**src/rtl/ccsds123_pkg.sv**
```systemverilog
// Shared types and helpers for the CCSDS-123 frame controller slice.
package ccsds123_pkg;

  typedef enum logic [1:0] {
    ST_IDLE  = 2'd0,
    ST_RUN   = 2'd1,
    ST_DRAIN = 2'd2
  } state_e;

  function automatic int ceil_div(input int num, input int den);
    return (num + den - 1) / den;
  endfunction

endpackage

```
**src/rtl/ccsds123_skid_buf.sv**
```systemverilog
// Two-entry skid buffer: registered output, upstream ready depends only on local state.
module ccsds123_skid_buf #(
  parameter int WIDTH = 8
) (
  input  logic             clk,
  input  logic             aresetn,
  input  logic [WIDTH-1:0] in_data,
  input  logic             in_valid,
  output logic             in_ready,
  output logic [WIDTH-1:0] out_data,
  output logic             out_valid,
  input  logic             out_ready
);

  logic [WIDTH-1:0] skid_data;
  logic             skid_valid;
  logic             in_hs;
  logic             out_free;

  // Ready comes from the skid flag alone, so out_ready never reaches in_ready.
  assign in_ready = !skid_valid;
  assign in_hs    = in_valid && in_ready;
  assign out_free = !out_valid || out_ready;

  // NOTE: state registers use non-blocking assignments so every flop samples pre-edge values.
  always_ff @(posedge clk or negedge aresetn) begin
    if (!aresetn) begin
      out_valid  <= 1'b0;
      out_data   <= '0;
      skid_valid <= 1'b0;
    end else if (out_free) begin
      if (skid_valid) begin
        out_data   <= skid_data;
        out_valid  <= 1'b1;
        skid_valid <= 1'b0;
      end else begin
        out_valid <= in_hs;
        if (in_hs) out_data <= in_data;
      end
    end else if (in_hs) begin
      skid_valid <= 1'b1;
    end
  end

  // NOTE: skid_data needs no reset; it is only observed while skid_valid is set.
  always_ff @(posedge clk) begin
    if (in_hs && !out_free) skid_data <= in_data;
  end

endmodule

```
**src/rtl/ccsds123_frame_ctrl.sv**
```systemverilog
// Frames DMA sample beats into images for the CCSDS-123 compressor (tuser/tlast/tkeep tagging).
// Optional build macro CCSDS123_TLAST_CHECK_EN enables the sticky upstream-tlast mismatch flag.
module ccsds123_frame_ctrl
  import ccsds123_pkg::*;
#(
  parameter int PIPELINES = 3,
  parameter int D         = 16,
  parameter int NX        = 500,
  parameter int NY        = 500,
  parameter int NZ        = 100
) (
  input  logic                   clk,
  input  logic                   aresetn,
  input  logic                   enable,
  input  logic [PIPELINES*D-1:0] s_axis_tdata,
  input  logic                   s_axis_tvalid,
  output logic                   s_axis_tready,
  input  logic                   s_axis_tlast,
  output logic [PIPELINES*D-1:0] m_axis_tdata,
  output logic                   m_axis_tvalid,
  input  logic                   m_axis_tready,
  output logic                   m_axis_tlast,
  output logic [PIPELINES-1:0]   m_axis_tkeep,
  output logic                   m_axis_tuser,
  output logic [15:0]            frame_count,
  output logic                   busy,
  output logic                   err_tlast,
  input  logic                   err_clear
);

  localparam int TOTAL = NX * NY * NZ;
  localparam int BEATS = ceil_div(TOTAL, PIPELINES);
  localparam int REM   = TOTAL % PIPELINES;
  localparam int CW    = $clog2(BEATS + 1);
  localparam int BW    = PIPELINES * D + PIPELINES + 2;

  localparam logic [CW-1:0]        LAST_IDX  = CW'(BEATS - 1);
  localparam logic [PIPELINES-1:0] ALL_KEEP  = '1;
  localparam logic [PIPELINES-1:0] LAST_KEEP = (REM == 0) ? ALL_KEEP : (ALL_KEEP >> (PIPELINES - REM));

  state_e               state, state_nxt;
  logic [CW-1:0]        beat_cnt;
  logic                 accept_en;
  logic                 buf_in_ready;
  logic                 in_hs;
  logic                 first_flag;
  logic                 last_flag;
  logic [PIPELINES-1:0] keep_in;
  logic [BW-1:0]        buf_in;
  logic [BW-1:0]        buf_out;
  logic                 m_last_hs;
  logic                 tail_pending;
  logic                 drain_done;

  assign first_flag = (beat_cnt == '0);
  assign last_flag  = (beat_cnt == LAST_IDX);
  assign keep_in    = last_flag ? LAST_KEEP : ALL_KEEP;
  assign buf_in     = {first_flag, last_flag, keep_in, s_axis_tdata};

  // A new image only starts while enabled; once stopping, only the open image is completed.
  always_comb begin
    accept_en = 1'b0;
    unique case (state)
      ST_RUN:   accept_en = enable || (beat_cnt != '0);
      ST_DRAIN: accept_en = (beat_cnt != '0);
      default:  accept_en = 1'b0;
    endcase
  end

  assign s_axis_tready = accept_en && buf_in_ready;
  assign in_hs         = s_axis_tvalid && s_axis_tready;

  ccsds123_skid_buf #(.WIDTH(BW)) u_skid (
    .clk       (clk),
    .aresetn   (aresetn),
    .in_data   (buf_in),
    .in_valid  (s_axis_tvalid && accept_en),
    .in_ready  (buf_in_ready),
    .out_data  (buf_out),
    .out_valid (m_axis_tvalid),
    .out_ready (m_axis_tready)
  );

  assign {m_axis_tuser, m_axis_tlast, m_axis_tkeep, m_axis_tdata} = buf_out;
  assign m_last_hs = m_axis_tvalid && m_axis_tready && m_axis_tlast;

  // The image is finished when no beat of a new one was taken and its tail has left downstream.
  assign drain_done = (beat_cnt == '0) && (!tail_pending || m_last_hs);

  always_ff @(posedge clk or negedge aresetn) begin
    if (!aresetn) begin
      state        <= ST_IDLE;
      beat_cnt     <= '0;
      tail_pending <= 1'b0;
      frame_count  <= '0;
    end else begin
      state <= state_nxt;
      if (in_hs) beat_cnt <= last_flag ? '0 : beat_cnt + 1'b1;
      if (in_hs && last_flag) tail_pending <= 1'b1;
      else if (m_last_hs)     tail_pending <= 1'b0;
      if (m_last_hs) frame_count <= frame_count + 16'd1;
    end
  end

  // NOTE: defaulting state_nxt first keeps this block free of inferred latches.
  always_comb begin
    state_nxt = state;
    unique case (state)
      ST_IDLE:  if (enable) state_nxt = ST_RUN;
      ST_RUN:   if (!enable) state_nxt = (m_last_hs && beat_cnt == '0) ? ST_IDLE : ST_DRAIN;
      ST_DRAIN: begin
        if (enable)          state_nxt = ST_RUN;
        else if (drain_done) state_nxt = ST_IDLE;
      end
      default:  state_nxt = ST_IDLE;
    endcase
  end

  assign busy = (state != ST_IDLE);

`ifdef CCSDS123_TLAST_CHECK_EN
  always_ff @(posedge clk or negedge aresetn) begin
    if (!aresetn)                                    err_tlast <= 1'b0;
    else if (in_hs && (s_axis_tlast != last_flag))   err_tlast <= 1'b1;
    else if (err_clear)                              err_tlast <= 1'b0;
  end
`else
  logic unused_tlast_inputs;
  assign unused_tlast_inputs = s_axis_tlast ^ err_clear;
  assign err_tlast           = 1'b0;
`endif

endmodule

```
**config.mk**
```make
export PLATFORM = asap7
export DESIGN_NAME = ccsds123_frame_ctrl
export DESIGN_NICKNAME = d
export VERILOG_FILES = /design/src/rtl/ccsds123_pkg.sv /design/src/rtl/ccsds123_skid_buf.sv /design/src/rtl/ccsds123_frame_ctrl.sv
export SDC_FILE = /design/constraint.sdc
export NUM_CORES = 1
export LEC_CHECK = 0
export BUFFER_PORTS_ARGS = -buffer_cell BUFx2_ASAP7_75t_R
export CAP_MARGIN = 10
export CORE_MARGIN = 3
export CORE_UTILIZATION = 55
export CORNER = BC
export CTS_BUF_LIST = BUFx16f_ASAP7_75t_R
export CTS_CLUSTER_DIAMETER = 20
export DETAILED_ROUTE_END_ITERATION = 16
export PLACE_DENSITY = 0.85
export SLEW_MARGIN = 25
export SYNTH_ARGS = -nofsm -noshare
export SYNTH_HDL_FRONTEND = slang
export SYNTH_SLANG_ARGS = --single-unit
export TNS_END_PERCENT = 30
```
**constraint.sdc**
```tcl
# times in ps, capacitances in fF
create_clock -name clk -period 535 [get_ports clk]
set_clock_uncertainty 10 [all_clocks]
set_input_delay 53.5 -clock clk [delete_from_list [all_inputs] [get_ports clk]]
set_output_delay 53.5 -clock clk [all_outputs]
set_load 2 [all_outputs]
```
**asap7_excerpts/config.mk**
```make
# Excerpt of asap7/config.mk
# A value set with ?= is a default, which the design's own settings replace.
export DONT_USE_CELLS          = *x1p*_ASAP7* *xp*_ASAP7*
export DONT_USE_CELLS          += SDF* ICG*
export IO_PLACER_H             ?= M4
export IO_PLACER_V             ?= M5
export MIN_ROUTING_LAYER       ?= M2
export MIN_CLK_ROUTING_LAYER   ?= M4
export MAX_ROUTING_LAYER       ?= M7
```
**asap7_excerpts/tech.lef**
```lef
# Excerpt of asap7/lef/asap7_tech_1x_201209.lef
LAYER M1
  TYPE ROUTING ;
  DIRECTION VERTICAL ;
  PITCH 0.036 ;
  WIDTH 0.018 ;
END M1
LAYER M2
  TYPE ROUTING ;
  DIRECTION HORIZONTAL ;
  WIDTH 0.018 ;
  PITCH 0.045 0.036 ;
END M2
LAYER M3
  TYPE ROUTING ;
  DIRECTION VERTICAL ;
  PITCH 0.036 ;
  WIDTH 0.018 ;
END M3
LAYER M4
  TYPE ROUTING ;
  DIRECTION HORIZONTAL ;
  PITCH 0.048 ;
  WIDTH 0.024 ;
END M4
LAYER M5
  TYPE ROUTING ;
  DIRECTION VERTICAL ;
  PITCH 0.048 ;
  WIDTH 0.024 ;
END M5
LAYER M6
  TYPE ROUTING ;
  DIRECTION HORIZONTAL ;
  PITCH 0.064 ;
  WIDTH 0.032 ;
END M6
LAYER M7
  TYPE ROUTING ;
  DIRECTION VERTICAL ;
  PITCH 0.064 ;
  WIDTH 0.032 ;
  TYPE ROUTING ;
  DIRECTION VERTICAL ;
END M7
# Excerpt of asap7/lef/asap7sc7p5t_28_R_1x_220121a.lef
SITE asap7sc7p5t
  CLASS CORE ;
  SIZE 0.054 BY 0.270 ;
END asap7sc7p5t
```
**asap7_excerpts/setRC.tcl**
```tcl
# Excerpt of asap7/setRC.tcl
# kohm/um and fF/um, for estimates until the routed wires are extracted.
set_layer_rc -layer M2 -resistance 4.62311E-02 -capacitance 1.84542E-01
set_layer_rc -layer M3 -resistance 3.63251E-02 -capacitance 1.53955E-01
set_layer_rc -layer M4 -resistance 2.03083E-02 -capacitance 1.89434E-01
set_layer_rc -layer M5 -resistance 1.93005E-02 -capacitance 1.71593E-01
set_layer_rc -layer M6 -resistance 1.18619E-02 -capacitance 1.76146E-01
set_layer_rc -layer M7 -resistance 1.25311E-02 -capacitance 1.47030E-01
set_wire_rc -signal -resistance 3.23151E-02 -capacitance 1.73323E-01
set_wire_rc -clock -resistance 5.13971E-02 -capacitance 1.44549E-01
```
**asap7_excerpts/cells.lib**
```liberty
/* An excerpt, not the whole library; the values are those that the flow read. It holds, for a
   selection of cell families, the type with the most instances after synthesis of the first run.
   Some cells of the worst setup path after synthesis of the first run are included. Delay tables
   are given for some arcs of that path, cut to the rows and columns near its slews and loads.
   Further tables are examples, with their first few index points only. All files have the units and
   conditions of the first. Everything else is left out. */
/* asap7/lib/NLDM/asap7sc7p5t_INVBUF_RVT_FF_nldm_220122.lib.gz */
library (asap7sc7p5t_INVBUF_RVT_FF_nldm_211120) {
  delay_model : table_lookup;
  capacitive_load_unit (1,ff);
  leakage_power_unit : "1pW";
  time_unit : "1ps";
  voltage_unit : "1V";
  nom_temperature : 0;
  nom_voltage : 0.77;
  operating_conditions (PVT_0P77V_0C) {
    process : 1;
    temperature : 0;
    voltage : 0.77;
  }
  lu_table_template (delay_template_7x7_x1) {
    variable_1 : input_net_transition;
    variable_2 : total_output_net_capacitance;
  }
  cell (BUFx6f_ASAP7_75t_R) {
    area : 0.1458;
    pin (Y) {
      direction : output;
      function : "A";
      timing () {
        related_pin : "A";
        timing_sense : positive_unate;
        timing_type : combinational;
        cell_rise (delay_template_7x7_x1) {
          index_1 ("10, 20");
          index_2 ("5.76, 11.52");
          values ( \
            "14.4453, 17.3573", \
            "17.0001, 19.9247" \
          );
        }
      }
    }
    pin (A) {
      direction : input;
      capacitance : 1.33316;
    }
  }
  cell (INVx1_ASAP7_75t_R) {
    area : 0.04374;
    leakage_power () {
      value : 32.6162;
    }
    pin (Y) {
      direction : output;
      function : "!A";
      timing () {
        related_pin : "A";
        timing_sense : negative_unate;
        timing_type : combinational;
        cell_fall (delay_template_7x7_x1) {
          index_1 ("5, 10");
          index_2 ("0.72, 1.44, 2.88");
          values ( \
            "4.69356, 6.37879, 9.72935", \
            "5.91043, 7.93671, 11.3697" \
          );
        }
      }
    }
    pin (A) {
      direction : input;
      capacitance : 0.683716;
    }
  }
}
/* asap7/lib/NLDM/asap7sc7p5t_OA_RVT_FF_nldm_211120.lib.gz */
library (asap7sc7p5t_OA_RVT_FF_nldm_211120) {
  cell (OA21x2_ASAP7_75t_R) {
    area : 0.10206;
    leakage_power () {
      value : 118.393;
    }
    pin (Y) {
      direction : output;
      function : "(A1 * B) + (A2 * B)";
    }
    pin (A1) {
      direction : input;
      capacitance : 0.618357;
    }
    pin (A2) {
      direction : input;
      capacitance : 0.64849;
    }
    pin (B) {
      direction : input;
      capacitance : 0.636321;
    }
  }
}
/* asap7/lib/NLDM/asap7sc7p5t_SIMPLE_RVT_FF_nldm_211120.lib.gz */
library (asap7sc7p5t_SIMPLE_RVT_FF_nldm_250407) {
  lu_table_template (delay_template_7x7) {
    variable_1 : input_net_transition;
    variable_2 : total_output_net_capacitance;
  }
  cell (AND4x1_ASAP7_75t_R) {
    area : 0.10206;
    pin (Y) {
      direction : output;
      function : "(A * B * C * D)";
      timing () {
        related_pin : "A";
        timing_sense : positive_unate;
        timing_type : combinational;
        cell_rise (delay_template_7x7) {
          index_1 ("40, 80, 160");
          index_2 ("0.72, 1.44, 2.88");
          values ( \
            "26.5672, 29.4923, 34.4487", \
            "32.1184, 34.9977, 39.8546", \
            "40.0788, 43.1041, 48.04" \
          );
        }
      }
    }
    pin (A) {
      direction : input;
      capacitance : 0.65759;
    }
    pin (B) {
      direction : input;
      capacitance : 0.613859;
    }
    pin (C) {
      direction : input;
      capacitance : 0.612111;
    }
    pin (D) {
      direction : input;
      capacitance : 0.630056;
    }
  }
  cell (AND5x2_ASAP7_75t_R) {
    area : 0.2916;
    pin (Y) {
      direction : output;
      function : "(A * B * C * D * E)";
      timing () {
        related_pin : "E";
        timing_sense : positive_unate;
        timing_type : combinational;
        cell_rise (delay_template_7x7) {
          index_1 ("5, 10, 20");
          index_2 ("5.76, 11.52, 23.04");
          values ( \
            "35.9003, 44.987, 61.1572", \
            "36.7176, 45.8078, 61.9676", \
            "37.9501, 47.04, 63.2101" \
          );
        }
      }
    }
    pin (A) {
      direction : input;
      capacitance : 1.08663;
    }
    pin (B) {
      direction : input;
      capacitance : 1.0386;
    }
    pin (C) {
      direction : input;
      capacitance : 1.07039;
    }
    pin (D) {
      direction : input;
      capacitance : 1.03709;
    }
    pin (E) {
      direction : input;
      capacitance : 1.02537;
    }
  }
  cell (NAND2x1_ASAP7_75t_R) {
    area : 0.08748;
    cell_leakage_power : 73.0228;
    leakage_power () {
      value : 73.0228;
    }
    pin (Y) {
      direction : output;
      function : "(!A) + (!B)";
    }
    pin (A) {
      direction : input;
      capacitance : 1.07898;
    }
    pin (B) {
      direction : input;
      capacitance : 1.08055;
    }
  }
  cell (OR3x1_ASAP7_75t_R) {
    area : 0.08748;
    pin (Y) {
      direction : output;
      function : "(A) + (B) + (C)";
      timing () {
        related_pin : "C";
        timing_sense : positive_unate;
        timing_type : combinational;
        cell_rise (delay_template_7x7) {
          index_1 ("5, 10, 20");
          index_2 ("0.72, 1.44");
          values ( \
            "10.8984, 13.0172", \
            "12.4113, 14.5187", \
            "14.7393, 16.8763" \
          );
        }
      }
    }
    pin (A) {
      direction : input;
      capacitance : 0.653695;
    }
    pin (B) {
      direction : input;
      capacitance : 0.613187;
    }
    pin (C) {
      direction : input;
      capacitance : 0.646268;
    }
  }
  cell (OR4x1_ASAP7_75t_R) {
    area : 0.10206;
    cell_leakage_power : 68.2901;
    leakage_power () {
      value : 68.2901;
    }
    pin (Y) {
      direction : output;
      function : "(A) + (B) + (C) + (D)";
    }
    pin (A) {
      direction : input;
      capacitance : 0.65693;
    }
    pin (B) {
      direction : input;
      capacitance : 0.613645;
    }
    pin (C) {
      direction : input;
      capacitance : 0.612334;
    }
    pin (D) {
      direction : input;
      capacitance : 0.630443;
    }
  }
}
/* asap7/lib/NLDM/asap7sc7p5t_SEQ_RVT_FF_nldm_220123.lib */
library (asap7sc7p5t_SEQ_RVT_FF_nldm_220123) {
  lu_table_template (delay_template_7x7) {
    variable_1 : input_net_transition;
    variable_2 : total_output_net_capacitance;
  }
  power_lut_template (passive_power_template_7x1) {
    variable_1 : input_transition_time;
  }
  cell (DFFASRHQNx1_ASAP7_75t_R) {
    area : 0.37908;
    leakage_power () {
      value : 190.671;
    }
    pin (QN) {
      direction : output;
      function : "IQN";
      timing () {
        related_pin : "CLK";
        timing_sense : non_unate;
        timing_type : rising_edge;
        cell_rise (delay_template_7x7) {
          index_1 ("5, 10, 20");
          index_2 ("2.88, 5.76, 11.52");
          values ( \
            "46.3054, 55.9834, 72.4464", \
            "47.8334, 57.5094, 74.0094", \
            "50.5411, 60.2201, 76.7139" \
          );
        }
      }
    }
    pin (CLK) {
      direction : input;
      capacitance : 0.503152;
      internal_power () {
        when : "(!D * !RESETN * !SETN * !QN)";
        rise_power (passive_power_template_7x1) {
          index_1 ("5, 10");
          values ( \
            "0.3345, 0.32966" \
          );
        }
      }
    }
    pin (D) {
      direction : input;
      capacitance : 0.623429;
    }
    pin (RESETN) {
      direction : input;
      capacitance : 0.802909;
    }
    pin (SETN) {
      direction : input;
      capacitance : 1.16446;
    }
    ff (IQN,IQNN) {
      clear : "!SETN";
      clocked_on : "CLK";
      next_state : "!D";
      preset : "!RESETN";
    }
  }
}
```
**Word level (Yosys, flattened, before mapping)**

Cells that the tools add are included.

- Output and inout bits: 73
- Logic and storage cells: 58
- Flip-flop bits (word level): 150
- Input bits: 55

- Add/subtract/negate cells: 2
- Equality and inequality tests: 6
- Mux-type cells: 16
- Reduce and logical (&&, ||, !) cells: 26

Operators with widths:

| cell | count |
|---|---|
| $mux 53 | 2 |
| $add 23x1->23 const B | 1 |
| $eq 23x23->1 const B | 1 |
| $logic_not 23->1 | 1 |
| $mux 23 | 1 |
| $reduce_bool 23->1 | 1 |
| $add 16x1->16 const B | 1 |
| $logic_and 1x1->1 | 10 |
| $mux 2 | 5 |
| $reduce_bool 2->1 | 4 |
| $pmux 2 s3 | 1 |
| $mux 1 | 5 |
| $logic_not 1->1 | 4 |
| $ne 2x2->1 const B | 2 |
| $logic_or 1x1->1 | 3 |
| $mux 3 | 1 |
| $ne 3x3->1 const B | 1 |
| $reduce_and 3->1 | 1 |
| $eq 2x1->1 const B | 1 |
| $eq 2x2->1 const B | 1 |
| $logic_not 2->1 | 1 |
| $pmux 1 s2 | 1 |
| $reduce_and 2->1 | 1 |

**Depth between registers and ports, before layout**

Gate-level depths: netlist of the first run.

- Depth in word-level cells: 7
- Depth in mapped cells: 8
- Depth with buffers taken out: 5

**Hierarchy**

Synthesis of the first run repeated with hierarchy kept, for this count alone.

- Cell total of the unflattened synthesis: 690
- Area total of the unflattened synthesis: 104.961 um^2

By module, submodules not included:

| module | cells each | instances | sequential area each (um^2) | area each (um^2) |
|---|---|---|---|---|
| ccsds123_skid_buf | 471 | 1 | 36.304 | 70.334 |
| ccsds123_frame_ctrl | 219 | 1 | 15.921 | 34.628 |

**Least setup slack after synthesis of the first run**

OpenSTA, ideal clock, no wires.

- Kind: register -> output
- Start point: register beat_cnt[6]
- End point: output s_axis_tready
- Buffers on the path: 2
- Arrival time: 188.7 ps
- Data required time: 471.5 ps
- Cell stages (with the launch flop): 8
- Setup slack: 282.8 ps
- Path through: DFFASRHQNx1 > AND4x1 > AND5x2 > AND3x1 > BUFx6f > BUFx6f > OR3x1 > INVx1

- Word-level cells in the longest chain between the ends: 4

RTL lines:

| element | line | RTL |
|---|---|---|
| start: declaration | ccsds123_frame_ctrl.sv:42 | `logic [CW-1:0] beat_cnt;` |
| start signal: assignment | ccsds123_frame_ctrl.sv:98 | `if (in_hs) beat_cnt <= last_flag ? '0 : beat_cnt + 1'b1;` |
| $reduce_bool 23->1 * | ccsds123_frame_ctrl.sv:64, ccsds123_frame_ctrl.sv:65 |  |
| $logic_or 1x1->1 | ccsds123_frame_ctrl.sv:64 | `ST_RUN: accept_en = enable \|\| (beat_cnt != '0);` |
| $pmux 1 s2 * | ccsds123_frame_ctrl.sv:63 | `unique case (state)` |
| $logic_and 1x1->1 * | ccsds123_frame_ctrl.sv:70 | `assign s_axis_tready = accept_en && buf_in_ready;` |
| end: declaration | ccsds123_frame_ctrl.sv:17 | `output logic s_axis_tready,` |

Mark *: on every way between the ends. The rest lies on a longest branch, timed or not.

**Worst setup path in the final report of the first run**

- Start point: register beat_cnt[8]
- End point: output s_axis_tready

Same word-level chain as after synthesis.

**The excerpt's cells in the synthesized netlist of the first run**

Instances and area:

| library cell | count | area (um^2) |
|---|---|---|
| INVx1 | 134 | 5.861 |
| OA21x2 | 102 | 10.410 |
| DFFASRHQNx1 | 96 | 36.392 |
| OR4x1 | 62 | 6.328 |
| NAND2x1 | 58 | 5.074 |
| OR3x1 | 23 | 2.012 |
| BUFx6f | 11 | 1.604 |
| AND4x1 | 9 | 0.919 |
| AND5x2 | 1 | 0.292 |
| other types (31) | 297 | 41.261 |
| all cells | 793 | 110.152 |

**Slew, load and delay along the worst setup path after synthesis of the first run**

OpenSTA, ideal clock, no wires.

- Kind: register -> output
- Clock arrival at the launching flip-flop: 0.0 ps

Arc by arc:

| library cell | timing arc | edges | input transition (ps) | load (fF) | arc delay (ps) | arrival at the output (ps) |
|---|---|---|---|---|---|---|
| DFFASRHQNx1 | CLK to QN | rise to rise | 0.0 | 5.11 | 52.3 | 52.3 |
| AND4x1 | A to Y | rise to rise | 40.2 | 1.03 | 27.8 | 80.1 |
| AND5x2 | E to Y | rise to rise | 12.8 | 2.95 | 32.6 | 112.7 |
| AND3x1 | A to Y | rise to rise | 17.0 | 1.33 | 21.3 | 134.0 |
| BUFx6f | A to Y | rise to rise | 12.8 | 9.59 | 17.1 | 151.1 |
| BUFx6f | A to Y | rise to rise | 13.1 | 8.36 | 16.5 | 167.7 |
| OR3x1 | C to Y | rise to rise | 11.8 | 0.68 | 12.7 | 180.4 |
| INVx1 | A to Y | rise to fall | 7.0 | 2.00 | 8.3 | 188.7 |

- Arrival time: 188.7 ps
- Data required time: 471.5 ps
- Setup slack: 282.8 ps

==> qor_table.md, run 1 <==
| Item | Value | Unit |
|---|---|---|
| Count of different cell masters after synthesis | 40 | - |
| Clock sink count | 147 | - |
| Cts-stage hold buffer count | 0 | - |
| MaxCap Viol Count | 0 | - |
| Router iterations before antenna repair | 4 | - |
| Core Region | 194 | um^2 |
| Residual DRC count | 0 | - |
| Crit path capture type | output port | - |
| Fin worst setup slack | 154 | ps |
| Number of pins exceeding their max-slew limit in the final report | 0 | - |
| Post-synthesis instance area | 110 | um^2 |
| DP HPWL | 1640 | um |
| Number of global-route vias before repair | 7031 | - |
| Area of the die | 406 | um^2 |
| Buffers inserted during post-CTS setup optimization | 0 | - |
| Post-cts resize count | 0 | - |
| Kind of launch point of the worst setup path | flip-flop | - |
| TritonCTS clock tree | built | - |
| Leakage component of the power | 69.2 | nW |
| Worst hold path type | primary input to flip-flop | - |
| Clock transition at the registers of the reported paths | 11 | ps |
| Count of synthesis-stage warnings from yosys | 1 | - |
| Worst Max-Slew Pin Slew | 228 | ps |
| Number of buffers inserted during clock tree synthesis | 17 | - |
| Highest attainable clock frequency | 2620 | MHz |
| Maximum fanout along the worst path | 62 | - |
| Fill cells | 947 | - |
| Ant diodes | 0 | - |
| Wire length per cell after detailed routing | 2.22 | um |
| Nets | 1038 | - |
| Worst ir drop on vdd | 4710 | uV |
| Ratio of cells with drive above 1 in the final layout | 31.6 | % |
| Mean instance size in the synthesized netlist | 0.139 | um^2 |
| Commonest cells after routing, fill and taps aside | 136 x INVx1_ASAP7_75t_R, 124 x BUFx2_ASAP7_75t_R, 102 x OA21x2_ASAP7_75t_R | - |
| Crit Path Class | flip-flop to output port | - |
| Number of DRC violations after detailed-routing iteration 0 | 176 | - |
| Number of rows in the core area | 51 | - |
| Commonest non-fill, non-tap cell in the layout | INVx1_ASAP7_75t_R | - |
| Layout Area Growth over Synthesis | 16.9 | % |
| Minimum clock period after layout | 381 | ps |
| Unrepaired setup endpoints after global routing | false | - |
| Setup TNS Final | 0 | ps |
| Share of the yosys chip area belonging to registers | 46.5 | % |
| Total count of hold-check failures in the final report | 0 | - |
| Number of input and output port buffers inserted | 124 | - |
| Overall die width | 20.2 | um |
| Largest net degree at the start of global routing | 103 | - |
| Gate Count Post-Synth | 793 | - |
| Effective utilization at floorplan | 56.8 | % |
| Clock network latency to the later pin of the worst-skew pair | 54 | ps |
| Total gr overflow | 0 | - |
| Number of top-level pins | 128 | - |
| Synthesized flop and latch total | 147 | - |
| Overall routed net length | 2440 | um |
| Post-Place Setup Slack | 189 | ps |
| GRT Total Usage | 7.14 | % |
| Critical path data arrival time | 318 | ps |
| Run status | finished, final reports clean | - |
| Deepest level of the CTS H-tree | 4 | - |
| Period Utilization, post-route | 71.3 | % |
| Number of vias per cell after detailed routing | 7.09 | - |
| Count of vias placed by the detailed router | 7785 | - |
| Req. time, crit path | 472 | ps |
| Buffer levels on the longest clock path | 2 | - |
| Weighted congestion at the end of routability-driven global placement | 0.555 | - |
| Global-route wire length before repair | 3780 | um |
| Ratio of total power to cell area | 15000 | nW/um^2 |
| Setup violations, final | 0 | - |
| Relative slew slack | 28.6 | % |
| Count of nets left with antenna violations after detail routing | 0 | - |
| Floorplan die height | 20.2 | um |
| Root Driver | BUFx16f_ASAP7_75t_R | - |
[stage by stage]
stage	std cells	power, mW	hold WS (ps)	cell area [um^2]	utilization [%]
after floorplan	888	1.30	23.5	114	-
after global placement	1065	1.44	24.4	122	62.9
after detailed placement	1065	1.45	25.1	122	62.9
after CTS	1097	1.94	3.97	128	66.2
after global routing	1098	1.99	4.06	129	66.3
final	1098	1.93	5.45	129	66.3
[cell type report]
type                            count  area, um^2  share of cell area [%]
Clock buffer                       17        5.45                    4.24
Clock inverter                     15       0.962                   0.748
Inverter                          134        5.86                    4.55
Multi-Input combinational cell    453        47.9                    37.2
Sequential cell                   147        51.3                    39.8
Tap cell                          102        2.97                    2.31
Tie cell                           97        4.24                    3.30
Timing Repair Buffer              133        10.1                    7.86
[metal layers]
metal | track usage (%) | up-vias | wire [um]
M7 | 0 | - | 0
M6 | 0 | 0 | 0
M5 | 3.50 | 4 | 174
M4 | 2.44 | 115 | 264
M3 | 13.9 | 541 | 1160
M2 | 15.2 | 4200 | 838
M1 | - | 2925 | -
[sequential cells by signal (all words and copies together) (netlist names)]
signal / flops
u_skid.skid_valid: 1
u_skid.out_data: 52
u_skid.out_valid: 1
frame_count: 16
beat_cnt: 23
tail_pending: 1
u_skid.skid_data: 51
state: 2
[kinds of logic after synthesis]
logic type	Yosys count	synth area share, %
buffers and inverters	191	9.99
xor gates and xnor gates	25	3.69
AOI/OAI and AO/OA	178	17.8
other	2	0.0794
DFF	147	46.5
and+or+nand+nor	250	21.9
[worst max-delay path, stage by stage, from the launching register on]
cell and delay (ps):
DFFASRHQNx1_ASAP7_75t_R 63, AND4x1_ASAP7_75t_R 30, AND5x2_ASAP7_75t_R 34, AND3x1_ASAP7_75t_R 29, BUFx3_ASAP7_75t_R 57, OR3x1_ASAP7_75t_R 25
INVx1_ASAP7_75t_R 6, BUFx2_ASAP7_75t_R 15
[synth_stat cells, drive strengths merged]
cell,instances,area [um^2]
AND3,59,5.23
OA211,4,0.467
DFFHQN,51,14.9
NOR3,5,0.933
TIELO,1,0.0437
AO21,5,0.437
OR3,24,2.11
TIEHI,1,0.0437
XNOR2,18,2.90
OA31,1,0.219
INV,134,5.86
NAND3,1,0.160
AOI22,2,0.292
AOI21,52,6.07
OR4,62,6.33
DFFASRHQN,96,36.4
AOI211,1,0.175
AND5,3,0.525
AND4,9,0.919
OA21,102,10.4
NAND2,58,5.07
OAI21,8,0.933
OR5,8,0.933
AO31,2,0.467
OR2,5,0.437
BUF,57,5.15
AND2,7,0.612
XOR2,7,1.17
NOR2,9,0.846
AO221,1,0.146
[where the power goes]
group,internal [mW],switching (mW),leakage [nW]
Combinational,0.316,0.302,43.8
Clock,0.301,0.187,6.13
Sequential,0.688,0.135,19.2
Total,1.31,0.624,69.2
[final timing paths]
kind,start,slack (ps),to,cells past startpoint
hold reg to reg,u_skid.skid_data[51],25,u_skid.skid_data[51],1
setup reg to reg,state[0],169,u_skid.out_data[48],6
max in group asynchronous,aresetn,363,frame_count[15],2
min in group asynchronous,aresetn,29,u_skid.out_data[39],1
setup / recovery,beat_cnt[8],154,s_axis_tready,7
hold / removal,enable,5,state[0],2
(Power assumes the default switching activity.)
==> run 2: changes to the inputs <==
- ABC_AREA: default -> 1
- CORE_UTILIZATION: 55 -> 54
- clock period: 535 -> 315 ps (I/O delays scaled with it)
==> run 2 against run 1 <==
The run now ends with hold timing unresolved. Clock-buffer cell count rose by 5. Core utilization shrank 0.41 points. Critical path depth is 3 higher. Final cell count up 22%. Worst setup slack worse by 110 ps. Synthesized cell count grew 22%. Non-clock buffer count rose by 65. First-iteration DRC count decreased by 30%. Die area rose by 18%. Largest power group is now combinational logic.
==> qor_table.md, run 2 <==
| Item | Value | Unit | Change |
|---|---|---|---|
| Run status | complete, but fails checks | - |  |
| Failing checks | hold timing | - |  |
| Switching portion of total power | 38.4 | % | +6.1 points |
| Setup violations, final | 0 | - | unchanged |
| Weighted congestion at the end of routability-driven global placement | 0.547 | - | -1.4% |
| Kind of launch point of the worst setup path | flip-flop | - |  |
| Fin worst setup slack | 40.3 | ps | -113 ps |
| Number of input and output port buffers inserted | 124 | - | unchanged |
| Number of global-route vias before repair | 8267 | - | +18% |
| Worst hold path type | primary input to async pin | - |  |
| Buffer levels on the longest clock path | 2 | - | unchanged |
| Post-synthesis instance area | 136 | um^2 | +23% |
| GRT Total Usage | 6.66 | % | -0.48 points |
| Maximum fanout along the worst path | 36 | - | -42% |
| Logic pwr share | 40.1 | % | +8.1 points |
| Overall routed net length | 2600 | um | +6.9% |
| Main flop type after synthesis | DFFASRHQNx1_ASAP7_75t_R | - |  |
| Router iterations before antenna repair | 4 | - | unchanged |
| Gate Count Post-Synth | 966 | - | +22% |
| Simple-gate area share of the yosys netlist | 36.5 | % | +15 points |
| Clock network latency to the later pin of the worst-skew pair | 48 | ps | -5 ps |
| Synthesized flop and latch total | 147 | - | unchanged |
| TritonCTS clock tree | built | - |  |
| Req. time, crit path | 339 | ps | -132 ps |
| FFs w/ async S/R, synth | 65.3 | % | unchanged |
| Floorplan die height | 21.9 | um | +8.5% |
| Total gr overflow | 0 | - | unchanged |
| Commonest non-fill, non-tap cell in the layout | BUFx2_ASAP7_75t_R | - |  |
| Stage delay of the slowest cell on the critical path | 56 | ps | -6 ps |
| Largest net degree at the start of global routing | 98 | - | -4.9% |
| MaxCap Viol Count | 0 | - | unchanged |
| Minimum clock period after layout | 275 | ps |  |
| Buffers inserted during post-CTS setup optimization | 0 | - | unchanged |
| Deepest level of the CTS H-tree | 4 | - | unchanged |
| Registers with the highest flip-flop counts | u_skid.out_data x52, u_skid.skid_data x51, beat_cnt x23 | - |  |
| Mean instance size in the synthesized netlist | 0.141 | um^2 | +1.3% |
| Residual DRC count | 0 | - | unchanged |
| Post-Place Setup Slack | 44.9 | ps | -144 ps |
| Count of vias placed by the detailed router | 8828 | - | +13% |
| Clock transition at the registers of the reported paths | 13 | ps | +2 ps |
| Cell taking the most area after synthesis | DFFASRHQNx1_ASAP7_75t_R | - |  |
| Adder-Cell Fraction of Synth Area | 0 | % | unchanged |
| Effective utilization at floorplan | 55.8 | % | -0.92 points |
| Leading cell type by number of instances after synthesis | NAND3x1_ASAP7_75t_R | - |  |
| Number of pins exceeding their max-slew limit in the final report | 0 | - | unchanged |
| Crit Path Class | flip-flop to flip-flop | - |  |
| Nets | 1264 | - | +22% |
| Share of the yosys chip area belonging to registers | 37.7 | % | -8.8 points |
| Seq pwr share | 33.6 | % | -9.1 points |
| Number of top-level pins | 128 | - | unchanged |
| Switching Power | 1.47 | mW | +130% |
| Overall die width | 21.9 | um | +8.5% |
| Total count of hold-check failures in the final report | 1 | - | +1 |
| Crit path capture type | flip-flop | - |  |
| Largest register FFs | 52 | - | unchanged |
| Post-Route Hold Slack | -0.680 | ps | -6.14 ps |
| Count of different cell masters after synthesis | 33 | - | -18% |
| Root Driver | BUFx16f_ASAP7_75t_R | - |  |
| Top-area cell type share of the netlist area | 26.8 | % | -6.3 points |
| Compound-gate portion of the synthesized area | 14.7 | % | -3.1 points |
| Highest attainable clock frequency | 3640 | MHz |  |
| Ratio of cells with drive above 1 in the final layout | 27.9 | % | -3.7 points |
| Largest reg by FF count | u_skid.out_data | - |  |
| Number of DRC violations after detailed-routing iteration 0 | 123 | - | -30% |
| Fill cells | 1133 | - | +20% |
| Critical path data arrival time | 299 | ps | -19 ps |
| Worst ir drop on vdd | 10000 | uV | +110% |
| Commonest cells after routing, fill and taps aside | 176 x BUFx2_ASAP7_75t_R, 108 x NAND3x1_ASAP7_75t_R, 105 x AO21x1_ASAP7_75t_R | - |  |
| Number of rows in the core area | 57 | - | +12% |
| Period Utilization, post-route | 87.2 | % |  |
| Number of buffers inserted during clock tree synthesis | 17 | - | unchanged |
| Area of the die | 478 | um^2 | +18% |
| Worst Max-Slew Pin Slew | 232 | ps | +3.35 ps |
| Worst path slowest cell | DFFASRHQNx1_ASAP7_75t_R | - |  |
| Ratio of total power to cell area | 23800 | nW/um^2 | +59% |
| Main combinational cell family by area after synthesis | simple AND/OR/NAND/NOR gates | - |  |
| Wire length per cell after detailed routing | 1.95 | um | -12% |
| Layout Area Growth over Synthesis | 18.1 | % |  |
| Core Region | 244 | um^2 | +25% |
| DP HPWL | 1920 | um | +17% |
| Cell-by-cell trace of the critical path | NAND2x2 > NOR2x1 > NAND2x1 > NOR2x1 > NAND2x1 > OAI21x1 > NOR2x2 > BUFx6f > AO21x1 > NAND2x1 | - |  |
| Top cells by area, synth | DFFASRHQNx1_ASAP7_75t_R 27%, NAND3x1_ASAP7_75t_R 13%, DFFHQNx1_ASAP7_75t_R 11% | - |  |
| Unrepaired setup endpoints after global routing | false | - |  |
| Power share of the clock group | 26.4 | % | +1.1 points |
| Leakage component of the power | 88.1 | nW | +27% |
| Crit-path most repeated cell | NAND2x1_ASAP7_75t_R | - |  |
| Count of synthesis-stage warnings from yosys | 1 | - | unchanged |
| Ant diodes | 0 | - | unchanged |
| Xor/xnor cell area share of the yosys netlist | 2.48 | % | -1.2 points |
| Clock sink count | 147 | - | unchanged |
| Number of vias per cell after detailed routing | 6.61 | - | -6.8% |
| Global-route wire length before repair | 4220 | um | +12% |
| Synth cell count leaders | 108 x NAND3x1_ASAP7_75t_R, 105 x AO21x1_ASAP7_75t_R, 104 x NAND2x1_ASAP7_75t_R, 103 x INVx1_ASAP7_75t_R, 99 x NOR2x1_ASAP7_75t_R | - |  |
| Setup TNS Final | 0 | ps | unchanged |
| Internal cell power | 2.35 | mW | +80% |
| Relative slew slack | 27.6 | % | -1.0 points |
| Count of nets left with antenna violations after detail routing | 0 | - | unchanged |
[run 2: cell count changes in the layout (fill, tap and decap cells not counted), moves of 21 or more]
cell | before | now
NAND3x1_ASAP7_75t_R | 1 | 108
AO21x1_ASAP7_75t_R | 5 | 105
OA21x2_ASAP7_75t_R | 102 | 10
NOR2x1_ASAP7_75t_R | 8 | 97
OR4x1_ASAP7_75t_R | 62 | 4
NAND2x2_ASAP7_75t_R | 1 | 58
OAI21x1_ASAP7_75t_R | 8 | 65
BUFx2_ASAP7_75t_R | 124 | 176
NAND2x1_ASAP7_75t_R | 57 | 104
AND3x1_ASAP7_75t_R | 54 | 15
AOI21x1_ASAP7_75t_R | 52 | 16
INVx1_ASAP7_75t_R | 136 | 104
OR3x1_ASAP7_75t_R | 23 | 2
[run 2: logic make-up (layout without fill, tap and decap cells)]
logic type | after synthesis | after routing
and+or+nand+nor | 426 | 426
AOI/OAI and AO/OA | 198 | 198
buffers and inverters | 172 | 333
DFF | 147 | 147
xor gates and xnor gates | 21 | 21
other | 2 | 97
[run 2: area by class of cell]
class / instances / area (um^2) / area share [%]
Clock inverter: 10 / 1.33 / 0.827
Sequential cell: 147 / 51.3 / 31.9
Tie cell: 97 / 4.24 / 2.64
Tap cell: 114 / 3.32 / 2.07
Inverter: 103 / 4.52 / 2.82
Timing Repair Buffer: 198 / 15.7 / 9.77
Multi-Input combinational cell: 645 / 73.1 / 45.5
Clock buffer: 22 / 7.06 / 4.40
[run 2: worst max-delay path, delay by kind of cell, from the launching register on]
kind                   cells  cell delay (ps)
DFF                        1               56
buffers and inverters      1               29
and+or+nand+nor            7               94
AOI/OAI and AO/OA          2               50
[run 2: through the flow]
stage | total power [mW] | instance area (um^2) | cells | util (%) | hold WS, ps
finish | 3.81 | 161 | 1336 | 65.9 | -0.680
CTS | 3.84 | 160 | 1335 | 65.8 | 0.628
global placement | 2.79 | 148 | 1251 | 60.8 | 28.8
global route | 3.95 | 161 | 1336 | 65.9 | 0.756
floorplan | 2.60 | 140 | 1061 | - | 4.60
detailed placement | 2.82 | 148 | 1251 | 60.8 | 30.1
[run 2: what timing repair did]
action,in CTS,in global routing
resized for setup,0,0
hold endpoints to repair,61,0
hold buffers,52,0
[run 2: power groups by stage]
stage | clock [mW] | combinational [mW] | sequential, mW
after floorplan | 0 | 1.35 | 1.25
after global placement | 0 | 1.50 | 1.29
after detailed placement | 0 | 1.52 | 1.30
after CTS | 1.01 | 1.54 | 1.28
after global routing | 1.04 | 1.61 | 1.30
final | 1.01 | 1.53 | 1.28
[run 2: final timing paths]
check	slack [ps]	to	startpoint	cells past startpoint
min	-0.7	u_skid.out_data[13]	aresetn	2
min reg2reg	31	tail_pending	tail_pending	1
max in group asynchronous	194	u_skid.out_data[39]	aresetn	3
max reg2reg	40	u_skid.skid_data[34]	beat_cnt[15]	10
min in group clk	3	u_skid.skid_data[8]	s_axis_tdata[8]	4
max	40	u_skid.skid_data[34]	beat_cnt[15]	10
[run 2: per-layer routing]
layer	part of all wire, %	global-route usage [%]	wire length, um
M2	33	13.5	867
M3	52	14.2	1360
M4	9.2	2.20	240
M5	5.1	2.44	132
M6	0	0	0
M7	0	0	0
==> run 3: changes to the inputs <==
- CORE_UTILIZATION: 54 -> 55
- CTS_BUF_LIST: BUFx16f_ASAP7_75t_R -> BUFx4_ASAP7_75t_R BUFx8_ASAP7_75t_R
- PLACE_DENSITY: 0.85 -> 0.87
==> run 3 against run 2 <==
The flow now finishes without violations. Sequential share of layout area decreased by 0.20 points. Final cell count increased by 4.6%. Register-to-register slack got worse by 6 ps. Core utilization increased by 1.1 points. First-iteration DRC count increased by 93%. Non-clock buffer count increased by 62. Sequential cell count unchanged. Critical path depth decreased by 4. Worst setup slack got worse by 7.5 ps. Worst hold slack improved by 3.6 ps. Via count increased by 5.4%. Largest power group unchanged.
==> qor_table.md, run 3 (synthesized netlist as in run 2, its figures left out) <==
| Item | Value | Unit | Change |
|---|---|---|---|
| Overall routed net length | 2770 | um | +6.3% |
| Clock network latency to the later pin of the worst-skew pair | 61 | ps | +12 ps |
| GRT Total Usage | 7.03 | % | +0.37 points |
| Highest attainable clock frequency | 3540 | MHz | -2.6% |
| Root Driver | BUFx4_ASAP7_75t_R | - |  |
| DP HPWL | 1920 | um | about the same |
| Buffer levels on the longest clock path | 2 | - | unchanged |
| Worst hold path type | primary input to flip-flop | - |  |
| Post-layout power | 3.44 | mW | -9.9% |
| Number of vias per cell after detailed routing | 6.66 | - | +0.72% |
| Overall die width | 21.7 | um | -0.66% |
| Cts-stage hold buffer count | 104 | - | +100% |
| Period Utilization, post-route | 89.6 | % | +2.4 points |
| Number of buffers inserted during clock tree synthesis | 17 | - | unchanged |
| Category of cells accounting for the largest share of critical-path delay | flip-flops | - |  |
| Commonest cells after routing, fill and taps aside | 239 x BUFx2_ASAP7_75t_R, 108 x NAND3x1_ASAP7_75t_R, 105 x AO21x1_ASAP7_75t_R | - |  |
| Effective utilization at floorplan | 56.4 | % | +0.58 points |
| Leakage component of the power | 86.6 | nW | -1.7% |
| Largest reg by FF count | u_skid.out_data | - |  |
| Minimum clock period after layout | 282 | ps | +7.47 ps |
| Ratio of cells with drive above 1 in the final layout | 31.5 | % | +3.6 points |
| TritonCTS clock tree | built | - |  |
| Number of buffers and inverters on the critical path | 1 | - | unchanged |
| Residual DRC count | 0 | - | unchanged |
| Ratio of total power to cell area | 21300 | nW/um^2 | -10% |
| Cell-by-cell trace of the critical path | NAND2x2 > NOR2x2 > NAND3x1 > NOR2x2 > AOI21x1 > BUFx2 | - |  |
| Weighted congestion at the end of routability-driven global placement | 0.538 | - | -1.6% |
| Clock transition at the registers of the reported paths | 17 | ps | +4 ps |
| Req. time, crit path | 274 | ps | -66 ps |
| Crit Path Class | flip-flop to output port | - |  |
| Relative slew slack | 17.7 | % | -9.8 points |
| Floorplan die height | 21.7 | um | -0.66% |
| Setup TNS Final | 0 | ps | unchanged |
| Registers with the highest flip-flop counts | u_skid.out_data x52, u_skid.skid_data x51, beat_cnt x23 | - |  |
| Core Region | 241 | um^2 | -1.0% |
| Buffers inserted during post-CTS setup optimization | 0 | - | unchanged |
| Fin worst setup slack | 32.9 | ps | -7.47 ps |
| Clock sink count | 147 | - | unchanged |
| Kind of launch point of the worst setup path | flip-flop | - |  |
| MaxCap Viol Count | 0 | - | unchanged |
| Number of top-level pins | 128 | - | unchanged |
| Commonest non-fill, non-tap cell in the layout | BUFx2_ASAP7_75t_R | - |  |
| Largest net degree at the start of global routing | 98 | - | unchanged |
| Largest register FFs | 52 | - | unchanged |
| Critical path data arrival time | 241 | ps | -59 ps |
| Count of vias placed by the detailed router | 9304 | - | +5.4% |
| Number of global-route vias before repair | 8730 | - | +5.6% |
| Number of DRC violations after detailed-routing iteration 0 | 238 | - | +93% |
| Worst path slowest cell | DFFASRHQNx1_ASAP7_75t_R | - |  |
| Ant diodes | 0 | - | unchanged |
| Total count of hold-check failures in the final report | 0 | - | -1 |
| Crit path capture type | output port | - |  |
| Layout Area Growth over Synthesis | 18.8 | % |  |
| Post-Place Setup Slack | 46.3 | ps | +1.41 ps |
| Number of pins exceeding their max-slew limit in the final report | 0 | - | unchanged |
| Stage delay of the slowest cell on the critical path | 67 | ps | +11 ps |
| Maximum fanout along the worst path | 8 | - | -78% |
| Number of rows in the core area | 57 | - | unchanged |
| Router iterations before antenna repair | 4 | - | unchanged |
| Worst Max-Slew Pin Slew | 263 | ps | +31.5 ps |
| Crit-path most repeated cell | NOR2x2_ASAP7_75t_R | - |  |
| Total gr overflow | 0 | - | unchanged |
| Run status | finished, final reports clean | - |  |
| Nets | 1326 | - | +4.9% |
| Area of the die | 472 | um^2 | -1.3% |
| Post-cts resize count | 0 | - | unchanged |
| Count of nets left with antenna violations after detail routing | 0 | - | unchanged |
| Number of input and output port buffers inserted | 124 | - | unchanged |
| Unrepaired setup endpoints after global routing | false | - |  |
| Setup violations, final | 0 | - | unchanged |
| Global-route wire length before repair | 4390 | um | +4.2% |
| Deepest level of the CTS H-tree | 4 | - | unchanged |
| Worst ir drop on vdd | 8260 | uV | -18% |
| Wire length per cell after detailed routing | 1.98 | um | +1.6% |
[run 3: cell types whose count changed in the layout (fill, tap and decap cells not counted)]
cell,previous run,this run
INVx6_ASAP7_75t_R,2,3
BUFx16f_ASAP7_75t_R,23,1
BUFx3_ASAP7_75t_R,9,8
BUFx8_ASAP7_75t_R,0,17
INVx2_ASAP7_75t_R,2,1
INVx4_ASAP7_75t_R,0,3
INVx1_ASAP7_75t_R,104,102
BUFx2_ASAP7_75t_R,176,239
INVx3_ASAP7_75t_R,1,2
BUFx4_ASAP7_75t_R,0,3
[run 3: path summary, 6_finish.rpt]
path,from,to,slack [ps],cells past startpoint
worst max-delay path,beat_cnt[3],s_axis_tready,33,6
min in group asynchronous,aresetn,u_skid.out_data[16],12,5
worst max register to register,beat_cnt[6],u_skid.out_data[38],34,10
worst min-delay path,s_axis_tdata[29],u_skid.skid_data[29],3,5
worst min register to register,tail_pending,tail_pending,30,1
max in group asynchronous,aresetn,beat_cnt[18],239,5
[run 3: worst min-delay path: cells and delay by family]
family	cells	cell delay, ps
buffers and inverters	3	37
and+or+nand+nor	2	17
[run 3: cell type report]
class / instances / area, um^2
clock inverters: 12 / 1.63
clock buffers: 20 / 3.28
fillers: 1121 / 79.5
tie cells: 97 / 4.24
repair buffers: 260 / 20.2
flip-flops and latches: 147 / 51.3
multi-input cells: 645 / 73.1
inverters: 103 / 4.52
well taps: 114 / 3.32
[run 3: power breakdown]
part / internal (mW) / switching [mW]
clock: 0.296 / 0.306
sequential: 1.09 / 0.188
combinational: 0.614 / 0.946
total: 2.00 / 1.44
[run 3: metal layers]
metal,vias to the layer above,global-route usage (%),routed length [um]
M7,-,0,0
M1,3609,-,-
M4,107,2.12,250
M3,480,15.1,1460
M6,0,0,0
M2,5108,14.3,917
M5,0,2.51,144
[run 3: stage by stage]
step / instances / utilization (%) / instance area, um^2 / hold WS [ps]
after floorplan: 1061 / - / 140 / 4.60
after global placement: 1250 / 61.4 / 148 / 28.8
after detailed placement: 1250 / 61.4 / 148 / 29.0
after CTS: 1386 / 66.6 / 160 / 0.799
after global routing: 1398 / 67.0 / 162 / 0.0770
final: 1398 / 67.0 / 162 / 2.91
